File: config.mk
export PLATFORM = asap7
export DESIGN_NAME = mem_bus_arbiter
export DESIGN_NICKNAME = d
export VERILOG_FILES = /design/src/rtl/mem_bus_pkg.sv /design/src/rtl/mem_bus_arbiter.sv
export SDC_FILE = /design/constraint.sdc
export NUM_CORES = 1
export LEC_CHECK = 0
export BUFFER_PORTS_ARGS = -buffer_cell BUFx4_ASAP7_75t_R
export CELL_PAD_IN_SITES_DETAIL_PLACEMENT = 0
export CELL_PAD_IN_SITES_GLOBAL_PLACEMENT = 1
export CORE_MARGIN = 1
export CORE_UTILIZATION = 16
export CORNER = WC
export CTS_CLUSTER_DIAMETER = 40
export DETAILED_ROUTE_END_ITERATION = 10
export PLACE_DENSITY = 0.92
export SLEW_MARGIN = 10
export SYNTH_ARGS = -nofsm -noshare
export SYNTH_HDL_FRONTEND = slang
export SYNTH_SLANG_ARGS = --single-unit
export TNS_END_PERCENT = 1
File: constraint.sdc
# times in ps, capacitances in fF
create_clock -name clk -period 450 [get_ports clk]
set_clock_uncertainty 5 [all_clocks]
set_input_delay 90 -clock clk [delete_from_list [all_inputs] [get_ports clk]]
set_output_delay 90 -clock clk [all_outputs]
set_load 3 [all_outputs]
File: src/rtl/mem_bus_pkg.sv
// Shared command encodings and arbiter state type for the memory bus.
// The core's data-memory stage imports the same command constants.
package mem_bus_pkg;

    localparam logic [2:0] CMD_NONE  = 3'd0;
    localparam logic [2:0] CMD_READ  = 3'd1;
    localparam logic [2:0] CMD_WRITE = 3'd2;

    typedef enum logic [1:0] {
        IDLE   = 2'd0,
        I_WAIT = 2'd1,
        D_WAIT = 2'd2
    } arb_state_t;

    // Only reads and writes are real commands; every other code means "nothing".
    function automatic logic is_data_cmd(input logic [2:0] cmd);
        return (cmd == CMD_READ) || (cmd == CMD_WRITE);
    endfunction

endpackage

File: src/rtl/mem_bus_arbiter.sv
// Shares one memory port between the instruction-fetch and data ports.
// One transaction outstanding at a time; data wins unless a waiting fetch
// has already been passed over STARVE_LIMIT times in a row.
module mem_bus_arbiter
    import mem_bus_pkg::*;
#(
    parameter int STARVE_LIMIT = 4
) (
    input  logic        clk,
    input  logic        reset,

    input  logic        i_start,
    input  logic [31:0] i_addr,
    output logic        i_ready,
    output logic [31:0] i_inst,
    output logic        i_valid,

    input  logic [2:0]  d_cmd,
    input  logic [31:0] d_addr,
    input  logic [31:0] d_wdata,
    input  logic [31:0] d_wmask,
    output logic        d_cmd_ready,
    output logic [31:0] d_rdata,
    output logic        d_rdata_valid,

    output logic [2:0]  mem_cmd,
    output logic [31:0] mem_addr,
    output logic [31:0] mem_wdata,
    output logic [31:0] mem_wmask,
    input  logic        mem_cmd_ready,
    input  logic [31:0] mem_rdata,
    input  logic        mem_rdata_valid
);

    localparam int CNT_W = $clog2(STARVE_LIMIT + 1);
    localparam logic [CNT_W-1:0] CNT_MAX = CNT_W'(STARVE_LIMIT);

    arb_state_t       state;
    arb_state_t       state_next;
    logic [CNT_W-1:0] starve_cnt;
    logic [CNT_W-1:0] starve_cnt_next;

    logic data_req;
    logic fetch_forced;
    logic grant_data;
    logic grant_fetch;
    logic data_accept;
    logic fetch_accept;

    // Read data is shared by both requesters; the valid pulses say whose it is.
    assign i_inst  = mem_rdata;
    assign d_rdata = mem_rdata;

    // Grant decision, recomputed every IDLE cycle from the live request lines.
    always_comb begin
        data_req     = is_data_cmd(d_cmd);
        fetch_forced = (starve_cnt == CNT_MAX) && i_start;
        grant_data   = 1'b0;
        grant_fetch  = 1'b0;
        if (!reset && (state == IDLE)) begin
            if (data_req && !fetch_forced) begin
                grant_data = 1'b1;
            end else if (i_start) begin
                grant_fetch = 1'b1;
            end
        end
        data_accept  = grant_data && mem_cmd_ready;
        fetch_accept = grant_fetch && mem_cmd_ready;
    end

    // Downstream command mux, handshakes, response routing and next state.
    always_comb begin
        state_next    = state;
        mem_cmd       = CMD_NONE;
        mem_addr      = '0;
        mem_wdata     = '0;
        mem_wmask     = '0;
        i_ready       = 1'b0;
        d_cmd_ready   = 1'b0;
        i_valid       = 1'b0;
        d_rdata_valid = 1'b0;

        if (reset) begin
            state_next = IDLE;
        end else begin
            case (state)
                IDLE: begin
                    if (grant_data) begin
                        mem_cmd     = d_cmd;
                        mem_addr    = d_addr;
                        mem_wdata   = d_wdata;
                        mem_wmask   = d_wmask;
                        d_cmd_ready = mem_cmd_ready;
                        if (data_accept && (d_cmd == CMD_READ)) begin
                            state_next = D_WAIT;
                        end
                    end else if (grant_fetch) begin
                        mem_cmd  = CMD_READ;
                        mem_addr = i_addr;
                        i_ready  = mem_cmd_ready;
                        if (fetch_accept) begin
                            state_next = I_WAIT;
                        end
                    end
                end
                I_WAIT: begin
                    if (mem_rdata_valid) begin
                        i_valid    = 1'b1;
                        state_next = IDLE;
                    end
                end
                D_WAIT: begin
                    if (mem_rdata_valid) begin
                        d_rdata_valid = 1'b1;
                        state_next    = IDLE;
                    end
                end
                default: begin
                    state_next = IDLE;
                end
            endcase
        end
    end

    // Starvation counter: counts data grants that jumped a waiting fetch.
    always_comb begin
        starve_cnt_next = starve_cnt;
        if (!i_start || fetch_accept) begin
            starve_cnt_next = '0;
        end else if (data_accept && (starve_cnt != CNT_MAX)) begin
            starve_cnt_next = starve_cnt + CNT_W'(1);
        end
    end

    // State and counter registers with synchronous reset.
    always_ff @(posedge clk) begin
        if (reset) begin
            state      <= IDLE;
            starve_cnt <= '0;
        end else begin
            state      <= state_next;
            starve_cnt <= starve_cnt_next;
        end
    end

endmodule

; ---- Word level (Yosys, flattened, before mapping)
; Index checks and enable logic that the tools add are counted.
[word_totals]
register_bits = 5
elab_cells = 66
[classes]
n_addsub = 1
eq_ne = 10
n_mux = 37
n_reduce_logical = 16
[op_table]
columns = cell, n
row1 = 32-bit two-way mux, 10
row2 = 1-bit two-way mux, 18
row3 = 2-bit two-way mux, 5
row4 = 3-bit two-way mux, 3
row5 = "3-bit inequality test, second input constant", 3
row6 = 1-bit logical AND, 7
row7 = 2-bit case mux with 2 select lines, 1
row8 = 4-bit AND reduction, 1
row9 = 2-bit OR reduction, 2
row10 = "3-bit by 1-bit adder with 3-bit output, second input constant", 1
row11 = "3-bit by 1-bit equality test with 1-bit output, second input constant", 1
row12 = "3-bit by 2-bit equality test with 1-bit output, second input constant", 1
row13 = "3-bit equality test, second input constant", 1
row14 = 1-bit zero test, 3
row15 = "3-bit by 2-bit inequality test with 1-bit output, second input constant", 1
row16 = "2-bit by 1-bit equality test with 1-bit output, second input constant", 1
row17 = "2-bit equality test, second input constant", 1
row18 = 2-bit zero test, 1
row19 = 1-bit logical OR, 2
row20 = "2-bit by 1-bit inequality test with 1-bit output, second input constant", 1

; ---- Longest topological paths before layout
; Gate-level depths: netlist (run 1).
[depth]
word_depth = 11
depth_mapped = 6
depth_no_buf = 5

; ---- Worst setup path after synthesis (run 1)
; OpenSTA, ideal clock, no wires.
[synth_path]
path_type = register to output
start = register state[0]
end = output port mem_wdata[0]
arrival_ps = 347.5
path_slack_ps = 7.5
stages_incl_launch_ff = 7
path_buffers = 2
path_cell_list = DFFHQNx1 > AND2x2 > NAND2x1 > NOR3x1 > BUFx3 > BUFx3 > AND2x2
[synth_between]
elab_chain_len = 6
[synth_lines]
columns = element, line_no
row1 = "start, declared", mem_bus_arbiter.sv:38  ; arb_state_t state;
row2 = "start signal, assigned", mem_bus_arbiter.sv:141  ; state <= state_next;
row3 = 2-bit zero test *, "mem_bus_arbiter.sv:60, mem_bus_arbiter.sv:86"
row4 = 1-bit logical AND, mem_bus_arbiter.sv:60  ; if (!reset && (state == IDLE)) begin
row5 = 1-bit two-way mux, mem_bus_arbiter.sv:60
row6 = 32-bit two-way mux, mem_bus_arbiter.sv:88  ; if (grant_data) begin
row7 = 32-bit two-way mux *, mem_bus_arbiter.sv:86  ; case (state)
row8 = 32-bit two-way mux *, mem_bus_arbiter.sv:83  ; if (reset) begin
row9 = "end, declared", mem_bus_arbiter.sv:28  ; output logic [31:0] mem_wdata,
; Mark *: on every way between the ends. The rest lies on a longest branch, timed or not.

; ---- Final worst setup path (run 1)
[layout_path]
start = register starve_cnt[2]
end = output port mem_addr[2]
[layout_between]
elab_chain_len = 10
word_cells_on_any_way = 12
[layout_lines]
columns = element, line_no
row1 = "start, declared", mem_bus_arbiter.sv:40  ; logic [CNT_W-1:0] starve_cnt;
row2 = "start signal, assigned", mem_bus_arbiter.sv:142  ; starve_cnt <= starve_cnt_next;
row3 = 3-bit equality test *, mem_bus_arbiter.sv:57  ; fetch_forced = (starve_cnt == CNT_MAX) && i_start;
row4 = 1-bit logical AND *, mem_bus_arbiter.sv:57
row5 = 1-bit zero test *, mem_bus_arbiter.sv:61  ; if (data_req && !fetch_forced) begin
row6 = 1-bit logical AND *, mem_bus_arbiter.sv:61
row7 = 1-bit two-way mux, mem_bus_arbiter.sv:61
row8 = 1-bit two-way mux, mem_bus_arbiter.sv:60
row9 = 32-bit two-way mux, mem_bus_arbiter.sv:97  ; end else if (grant_fetch) begin
row10 = 32-bit two-way mux *, mem_bus_arbiter.sv:88
row11 = 32-bit two-way mux *, mem_bus_arbiter.sv:86
row12 = 32-bit two-way mux *, mem_bus_arbiter.sv:83
row13 = "end, declared", mem_bus_arbiter.sv:27  ; output logic [31:0] mem_addr,
; Marks and branches as above.

==> impl_metrics.tcl, run 1 <==
set metrics [dict create \
    worst_r2r_src "starve_cnt[2]" \
    arrival_ps 419 \
    hold_ws_ps 69.4 \
    max_freq_mhz 1950 \
    postSynthAreaPerCell_sq_um 0.0969 \
    ys_seq_elements 5 \
    slew_headroom_pct 77.6 \
    setup_ws_ps -63.7 \
    setup_total_negative_slack_ps -5891 \
    htree_num_levels 1 \
    grt.total_usage_pct 5.90 \
    hold_buffers 0 \
    overall_via_count_from_detail_route 2868 \
    rsz_0062_raised_after_global_routing "true" \
    number_of_top_level_design_ports 335 \
    detailedPlacementHpwl_um 860 \
    wire_per_inst_um 2.01 \
    floorplan.die_area_sq_um 194 \
    drt_drc_violations_left 0 \
    critPathCaptureType "output pin" \
    cp-endpoint "mem_addr[2]" \
    mappedNetlistArea_sq_um 22.8 \
    antennaDiodeCount 0 \
    io_buffers 237 \
    crit_type "flip-flop to output pin" \
    cts_sink_cnt 5 \
    num_rows 43 \
    timing.critical_path.required_ps 355 \
    cp_max_fo 8 \
    postPlaceCellArea_sq_um 45.0 \
    cts_buffers 3 \
    route.m3.wl_um 379 \
    viasPerCell 5.63 \
    drtPass1Iterations 4 \
    filler_cell_count 631 \
    initial_core_util_pct 16.5 \
    timing.rr.end "state[0]" \
    reg2reg_setup_slack_ps 25 \
    setup_viol 100 \
    yosys_warnings 1 \
    drt_iter0_drc 38 \
    yosysUniqueCellTypes 26 \
    area_growth_pct 114 \
    cts_tree "done" \
    ff2ff_path_depth 7 \
    synthFlopType "DFFHQNx1" \
    m4WireLength_um 231 \
    globalRouteOverflowTotal 0 \
    nNetsFinal 592 \
    final_min_period_over_clock_period_pct 114 \
    power_per_cell_area_nw_per_um2 2310 \
    hold_path_startpoint "reset" \
    clkTransAtPathRegs_ps 16 \
    vdd_drop_max_mv 0.553 \
    maxCapViolCount 0 \
    grt_pass1_vias 2916 \
    setup.worst_path.start "starve_cnt[2]" \
    worstMarginPinSlew_ps 71.8 \
    routabilityCongestion 0.622 \
    postSynth.asyncResetShare_pct 0 \
    setup.worst_path.start_class "flip-flop" \
    p_leak_nw 1010 \
    syn_nets 403 \
    power.total_w 0.000113 \
    synth-seq-area-share_pct 6.40 \
    clock_latency_ps 64 \
    finalCriticalPeriod_ps 514 \
    netlist_instances 235 \
    wire_length_of_the_first_global_routing_pass_um 1460 \
    core-area_sq_um 138 \
    max_transition_viols_final 0 \
    failed_checks "negative setup slack" \
    die_width_um 13.9 \
    cts_max_path_buffers 2 \
    min-delay-path-class "input pin to flip-flop" \
    die_ht_um 13.9 \
    layout-drive-gt1-share_pct 89.6 \
    length_of_routed_wiring_on_m2_um 322 \
    status "finished, violations left" \
    final_routed_wirelength_across_all_metal_layers_um 1020 \
    pin_count_of_the_biggest_net_entering_global_routing 62 \
    cts.root.buffer_cell "BUFx4" \
    final_hold_viol_count 0 \
    fin_area_sq_um 48.7 \
    post-route-util_pct 35.3 \
    drt.antenna.violating_nets 0 \
]
-- cell type report --
type / count / area, sq um / share of cell area (%)
well taps: 86 / 2.51 / 5.15
multi-input cells: 141 / 16.0 / 32.8
clock buffers: 4 / 0.379 / 0.778
flip-flops and latches: 5 / 1.46 / 2.99
repair buffers: 260 / 27.8 / 57.1
tie cells: 1 / 0.0437 / 0.0897
inverters: 12 / 0.539 / 1.11
-- sequential cells by signal (all words and copies together), names as in the netlist --
register and cells:
starve_cnt 3, state 2
-- critical path, cell delays in order, from the launching register on --
cell	delay [ps]
DFFHQNx1	86
INVx2	18
AND4x2	66
OA21x2	60
AND3x4	58
AO22x2	39
BUFx6f	26
-- placed cells by master (no fill, tap or decap) --
master,n
AND2x2,64
AND2x4,4
AND3x1,7
AND3x4,5
AND4x1,3
AND4x2,1
AO21x1,3
AO221x1,1
AO22x2,32
AOI211x1,1
AOI21x1,3
AOI22x1,1
BUFx12f,2
BUFx2,20
BUFx4,206
BUFx4f,1
BUFx6f,35
DFFHQNx1,5
INVx1,11
INVx2,1
NAND2x1,4
NAND3x1,1
NOR2x1,1
NOR3x1,1
NOR3x2,1
OA21x2,4
OR2x2,1
OR5x1,1
TIELOx1,1
XOR2x2,2
-- cells in the mapped netlist, types with 2 or more instances --
cell type | n | area share, %
INVx1 | 11 | 2.1
AO22x2 | 29 | 19
AND4x1 | 3 | 1.3
AO21x1 | 3 | 1.2
NOR3x1 | 2 | 1.4
AND2x2 | 68 | 26
BUFx3 | 11 | 4.2
BUFx2 | 69 | 22
OA21x2 | 4 | 1.8
AOI21x1 | 3 | 1.5
DFFHQNx1 | 5 | 6.4
NAND2x1 | 4 | 1.5
AO22x1 | 3 | 1.7
AND3x1 | 7 | 2.7
XOR2x2 | 2 | 1.4
-- layer usage --
| metal | global-route usage, % | vias to the layer above | share of wire, % |
|---|---|---|---|
| M1 | - | 1096 | - |
| M2 | 10.1 | 1303 | 32 |
| M3 | 10.0 | 297 | 37 |
| M4 | 6.11 | 148 | 23 |
| M5 | 3.10 | 24 | 8.2 |
| M6 | 0.326 | 0 | 0.39 |
| M7 | 0 | - | 0 |
-- metrics by stage --
stage / instances / worst slack [ps]
2_1_floorplan: 235 / 7.46
3_3_place_gp: 497 / -52.4
3_5_place_dp: 497 / -56.4
4_1_cts: 506 / -69.8
5_1_grt: 509 / -76.0
6_report: 509 / -63.7
-- report_power, final --
part | total, W | internal, W | switching (W)
registers | 0.0000110 | 0.0000108 | 0.000000119
logic | 0.0000865 | 0.0000542 | 0.0000313
clock network | 0.0000151 | 0.0000110 | 0.00000413
-- kinds of logic after synthesis --
group	after synthesis	share of synthesized area (%)
xor gates and xnor gates	2	1.41
DFF	5	6.40
and+or+nand+nor	90	36.5
buffers and inverters	92	28.7
AOI/OAI and AO/OA	45	26.8
other	1	0.192
-- how the worst min path moves through the flow --
stage,end,cells after the start
after floorplan,state[0],1
after CTS,state[0],3
after detailed placement,state[0],2
after global placement,state[0],2
after global routing,state[0],3
final,state[0],3
-- repair_timing --
item / 4_1_cts / 5_1_grt
endpoints found under the setup margin: 100 / 100
hold endpoints to repair: 0 / 0
pin swaps: 12 / 22
setup buffers: 1 / 1
resized for setup: 67 / 23
cloned: 4 / 2
Power figures use the tool's default switching activity.
==> run 2: changes to the inputs <==
--- a/config.mk
+++ b/config.mk
@@ -8,9 +8,11 @@
 export BUFFER_PORTS_ARGS = -buffer_cell BUFx4_ASAP7_75t_R
 export CELL_PAD_IN_SITES_DETAIL_PLACEMENT = 0
 export CELL_PAD_IN_SITES_GLOBAL_PLACEMENT = 1
+export CORE_ASPECT_RATIO = 1.1
 export CORE_MARGIN = 1
 export CORE_UTILIZATION = 16
 export CORNER = WC
+export CTS_BUF_LIST = BUFx16f_ASAP7_75t_R
 export CTS_CLUSTER_DIAMETER = 40
 export DETAILED_ROUTE_END_ITERATION = 10
 export PLACE_DENSITY = 0.92
==> run 2 against run 1 <==
  * The run still ends with negative setup slack unresolved
  * Core utilization down 0.079 points
  * Non-clock buffer count is 2 higher
  * Worst setup slack better by 14 ps
  * Clock power rose to 2.9 times the previous value
  * Critical path type unchanged
  * Critical endpoint is now mem_addr[14]
==> impl_metrics.tcl, run 2 (same netlist as run 1, synthesis figures left out) <==
set metrics [dict create \
    setup_viol 99 \
    critical_path.n_buffers_inverters 2 \
    status "finished, violations left" \
    globalRouteOverflowTotal 0 \
    final_hold_viol_count 0 \
    cts_max_path_buffers 2 \
    antennaDiodeCount 0 \
    top_register "starve_cnt" \
    mostFrequentLayoutCell "BUFx4" \
    detailedPlacementHpwl_um 873 \
    floorplan.die_area_sq_um 194 \
    wire_per_inst_um 2.05 \
    initial_core_util_pct 16.2 \
    flip_flop_count_of_the_largest_register_after_layout 3 \
    worst_r2r_src "starve_cnt[2]" \
    drt_drc_violations_left 0 \
    die_ht_um 14.5 \
    post-route-util_pct 35.3 \
    min-delay-path-class "input pin to flip-flop" \
    cts.root.buffer_cell "BUFx16f" \
    pin_count_of_the_biggest_net_entering_global_routing 62 \
    dp.cells 504 \
    path_cells "INVx2 > AND4x2 > OA21x2 > AND3x4 > AO22x2 > BUFx6f" \
    hold_buffers 0 \
    drt.antenna.violating_nets 0 \
    viasPerCell 5.55 \
    htree_num_levels 1 \
    crit_type "flip-flop to output pin" \
    setup.worst_path.start_class "flip-flop" \
    finalCriticalPeriod_ps 499 \
    vdd_drop_max_mv 1.84 \
    clock_latency_ps 48 \
    die_width_um 13.4 \
    slew_headroom_pct 77.1 \
    grt_pass1_vias 2904 \
    maxCapViolCount 0 \
    postPlaceCellArea_sq_um 45.2 \
    hold_path_startpoint "reset" \
    p_leak_nw 1020 \
    cts_tree "done" \
    final_min_period_over_clock_period_pct 111 \
    cts_buffers 3 \
    critPathCaptureType "output pin" \
    routabilityCongestion 0.622 \
    layout_top_registers "starve_cnt (3), state (2)" \
    clkTransAtPathRegs_ps 10 \
    timing.critical_path.slowest_cell_delay_ps 83 \
    most-common-layout-cells "BUFx4 (203), AND2x2 (67), BUFx6f (35)" \
    drtPass1Iterations 3 \
    rsz_0062_raised_after_global_routing "true" \
    power_per_cell_area_nw_per_um2 2860 \
    max_freq_mhz 2000 \
    failed_checks "negative setup slack" \
    area_growth_pct 118 \
    arrival_ps 404 \
    drt_iter0_drc 38 \
    core-area_sq_um 141 \
    power.total_w 0.000142 \
    overall_via_count_from_detail_route 2874 \
    cp_max_fo 8 \
    io_buffers 237 \
    route.m3.wl_um 438 \
    cp_top_family "simple AND/OR/NAND/NOR gates" \
    setup.worst_path.start "starve_cnt[2]" \
    cts_sink_cnt 5 \
    m4WireLength_um 203 \
    count_of_non_filler_cells_in_the_finished_layout 518 \
    timing.critical_path.required_ps 355 \
    wire_length_of_the_first_global_routing_pass_um 1490 \
    number_of_top_level_design_ports 335 \
    num_rows 46 \
    grt.total_usage_pct 6.11 \
    worstMarginPinSlew_ps 73.1 \
    worst_path_slowest_cell "DFFHQNx1" \
    hold_ws_ps 89.0 \
    layout-drive-gt1-share_pct 89.4 \
    setup_ws_ps -49.2 \
    final_routed_wirelength_across_all_metal_layers_um 1060 \
    fin_area_sq_um 49.7 \
    length_of_routed_wiring_on_m2_um 339 \
    nNetsFinal 595 \
    max_transition_viols_final 0 \
]
## run 2: final timing paths
check / end / slack, ps / depth (start not counted)
worst max-delay path: mem_addr[14] / -49 / 6
worst max register to register: state[0] / 25 / 7
worst min-delay path: state[0] / 89 / 3
worst min register to register: state[0] / 117 / 2
## run 2: area by class of cell
cell class	count	area [sq um]
fillers	614	91.2
repair buffers	262	27.9
multi-input cells	142	16.0
well taps	92	2.68
flip-flops and latches	5	1.46
clock buffers	3	0.962
inverters	12	0.539
clock inverters	1	0.0437
tie cells	1	0.0437
## run 2: layer usage
| metal | GRT usage (%) | up-vias | part of all wire, % |
|---|---|---|---|
| M7 | 0 | - | 0 |
| M6 | 0.234 | 0 | 0.28 |
| M5 | 3.06 | 22 | 7.3 |
| M4 | 5.24 | 141 | 19 |
| M3 | 11.1 | 307 | 41 |
| M2 | 10.8 | 1300 | 32 |
| M1 | - | 1104 | - |
## run 2: where the power goes
| group | internal [W] | switching, W |
|---|---|---|
| Sequential | 0.0000109 | 0.000000133 |
| Clock | 0.0000361 | 0.00000754 |
| Combinational | 0.0000543 | 0.0000320 |
## run 2: per-stage QoR
step / TNS, ps / setup WS (ps)
floorplan: 0 / 7.46
global placement: -5275 / -56.5
detailed placement: -5355 / -59.5
CTS: -4287 / -52.4
global route: -5532 / -63.0
finish: -4110 / -49.2
## run 2: tightest hold or removal path, cell delays in order
cell and delay (ps):
BUFx4 28, BUFx2 27, AOI211x1 13
## run 2: timing repair
| action | 4_1_cts | 5_1_grt |
|---|---|---|
| hold endpoints to repair | 0 | 0 |
| pin swaps | 26 | 17 |
| cloned | 5 | 3 |
| setup buffers | 2 | 0 |
| gates resized for setup | 77 | 10 |
| setup endpoints to repair | 99 | 99 |
==> run 3: changes to the inputs <==
--- a/config.mk
+++ b/config.mk
@@ -15,7 +15,7 @@
 export CTS_BUF_LIST = BUFx16f_ASAP7_75t_R
 export CTS_CLUSTER_DIAMETER = 40
 export DETAILED_ROUTE_END_ITERATION = 10
-export PLACE_DENSITY = 0.92
+export PLACE_DENSITY_LB_ADDON = 0.3
 export SLEW_MARGIN = 10
 export SYNTH_ARGS = -nofsm -noshare
 export SYNTH_HDL_FRONTEND = slang
==> run 3 against run 2 <==
  * The run still ends with negative setup slack unresolved
  * Sequential share of layout area barely moved
  * Clock-buffer cell count did not move
  * Sequential cell count did not move
  * Via count fell by 1.8%
  * Worst setup slack got worse by 2.3 ps
  * Register-to-register slack improved by 20 ps
  * Critical path type unchanged
  * Highest routed layer unchanged
==> impl_metrics.tcl, run 3 (same netlist as run 1, synthesis figures left out) <==
set metrics [dict create \
    status "finished, violations left" \
    failed_checks "negative setup slack" \
    worstMarginPinSlew_ps 83.7 \
    initial_core_util_pct 16.2 \
    min-delay-path-class "input pin to flip-flop" \
    cts.root.buffer_cell "BUFx16f" \
    setup_total_negative_slack_ps -3989 \
    rsz_0062_raised_after_global_routing "true" \
    num_rows 46 \
    power.share.clock_pct 30.7 \
    route.m3.wl_um 376 \
    hold_buffers 0 \
    most-common-layout-cells "BUFx4 (204), AND2x2 (65), BUFx6f (34)" \
    postPlaceCellArea_sq_um 45.0 \
    power.switching_fraction_pct 27.5 \
    detailedPlacementHpwl_um 842 \
    timing.critical_path.slowest_cell_delay_ps 83 \
    top_register "starve_cnt" \
    overall_via_count_from_detail_route 2823 \
    worst_path_slowest_cell "DFFHQNx1" \
    p_leak_nw 1030 \
    length_of_routed_wiring_on_m2_um 340 \
    timing.critical_path.required_ps 355 \
    wire_length_of_the_first_global_routing_pass_um 1500 \
    drtPass1Iterations 4 \
    m4WireLength_um 210 \
    post-route-util_pct 35.2 \
    pin_count_of_the_biggest_net_entering_global_routing 55 \
    setup.worst_path.start_class "flip-flop" \
    clock_latency_ps 47 \
    max_transition_viols_final 0 \
    vdd_drop_max_mv 0.879 \
    setup_ws_ps -51.5 \
    finalCriticalPeriod_ps 501 \
    globalRouteOverflowTotal 0 \
    max_freq_mhz 1990 \
    cts_max_path_buffers 2 \
    routed.top_layer "M6" \
    power_per_cell_area_nw_per_um2 2850 \
    grt.total_usage_pct 6.02 \
    final_min_period_over_clock_period_pct 111 \
    area_used_by_sequential_logic_in_the_layout_sq_um 1.46 \
    layout_top_registers "starve_cnt (3), state (2)" \
    core-area_sq_um 141 \
    grt_pass1_vias 2884 \
    number_of_top_level_design_ports 335 \
    filler_cell_count 669 \
    viasPerCell 5.49 \
    critPathCaptureType "output pin" \
    slew_headroom_pct 73.9 \
    switchingPower_w 0.0000388 \
    setup_viol 99 \
    antennaDiodeCount 0 \
    p_int_w 0.000101 \
    power_frac_comb_pct 61.4 \
    die_width_um 13.4 \
    final_routed_wirelength_across_all_metal_layers_um 1030 \
    cp_max_fo 8 \
    area_growth_pct 117 \
    cts_buffers 3 \
    clkTransAtPathRegs_ps 10 \
    htree_num_levels 1 \
    maxCapViolCount 0 \
    cts_tree "done" \
    wire_per_inst_um 2.00 \
    io_buffers 237 \
    drt_iter0_drc 25 \
    final_hold_viol_count 0 \
    flip_flop_count_of_the_largest_register_after_layout 3 \
    die_ht_um 14.5 \
    seq_power_share_pct 7.9 \
    path_cells "INVx2 > AND4x2 > OA21x2 > AND3x4 > AO22x2 > BUFx6f" \
    floorplan.die_area_sq_um 194 \
    nNetsFinal 591 \
    arrival_ps 406 \
    layout-drive-gt1-share_pct 89.3 \
    crit_type "flip-flop to output pin" \
    drt_drc_violations_left 0 \
    routabilityCongestion 0.607 \
    cts_sink_cnt 5 \
    drt.antenna.violating_nets 0 \
    fin_area_sq_um 49.5 \
    multi_input_area_sq_um 16.1 \
    mostFrequentLayoutCell "BUFx4" \
]
## run 3: metal layers
metal	track usage [%]	vias up
M1	-	1096
M2	11.0	1271
M3	10.1	298
M4	5.44	137
M5	3.36	21
M6	0.234	0
M7	0	-
## run 3: cell type report
cell class              instances  area share, %
well taps                      92           5.42
tie cells                       1         0.0883
clock buffers                   3           1.94
inverters                      12           1.09
flip-flops and latches          5           2.94
clock inverters                 1         0.0883
repair buffers                258           55.9
multi-input cells             142           32.5
## run 3: power groups by stage
stage / logic (W) / registers, W / clock network [W]
after global placement: 0.0000769 / 0.0000113 / 0
after detailed placement: 0.0000770 / 0.0000113 / 0
after global routing: 0.0000899 / 0.0000111 / 0.0000441
after CTS: 0.0000855 / 0.0000111 / 0.0000437
final: 0.0000867 / 0.0000111 / 0.0000433
after floorplan: 0.0000467 / 0.0000115 / 0
## run 3: final timing paths
path,startpoint,endpoint,slack (ps),cells past startpoint
min,reset,state[0],88,3
max,starve_cnt[2],mem_addr[25],-51,6
max reg2reg,starve_cnt[2],state[0],44,7
min reg2reg,state[0],state[0],113,2
## run 3: timing repair
action	CTS	global route
setup buffers	1	1
pin swaps	39	0
gates resized for setup	78	10
setup endpoints to repair	99	99
cloned	5	2
## run 3: worst max-delay path, delay by kind of cell, from the launching register on
| family | cells | cell delay (ps) |
|---|---|---|
| compound gates | 2 | 102 |
| buf+inv | 2 | 45 |
| flops | 1 | 83 |
| simple gates | 2 | 126 |
## run 3: metrics by stage
stage	power, W	setup slack [ps]	hold WS (ps)	instances
after global placement	0.0000882	-58.1	111	501
after detailed placement	0.0000883	-60.0	112	501
after CTS	0.000140	-51.2	87.5	511
after global routing	0.000145	-63.1	89.4	514
after floorplan	0.0000583	7.46	78.0	235
final	0.000141	-51.5	88.4	514
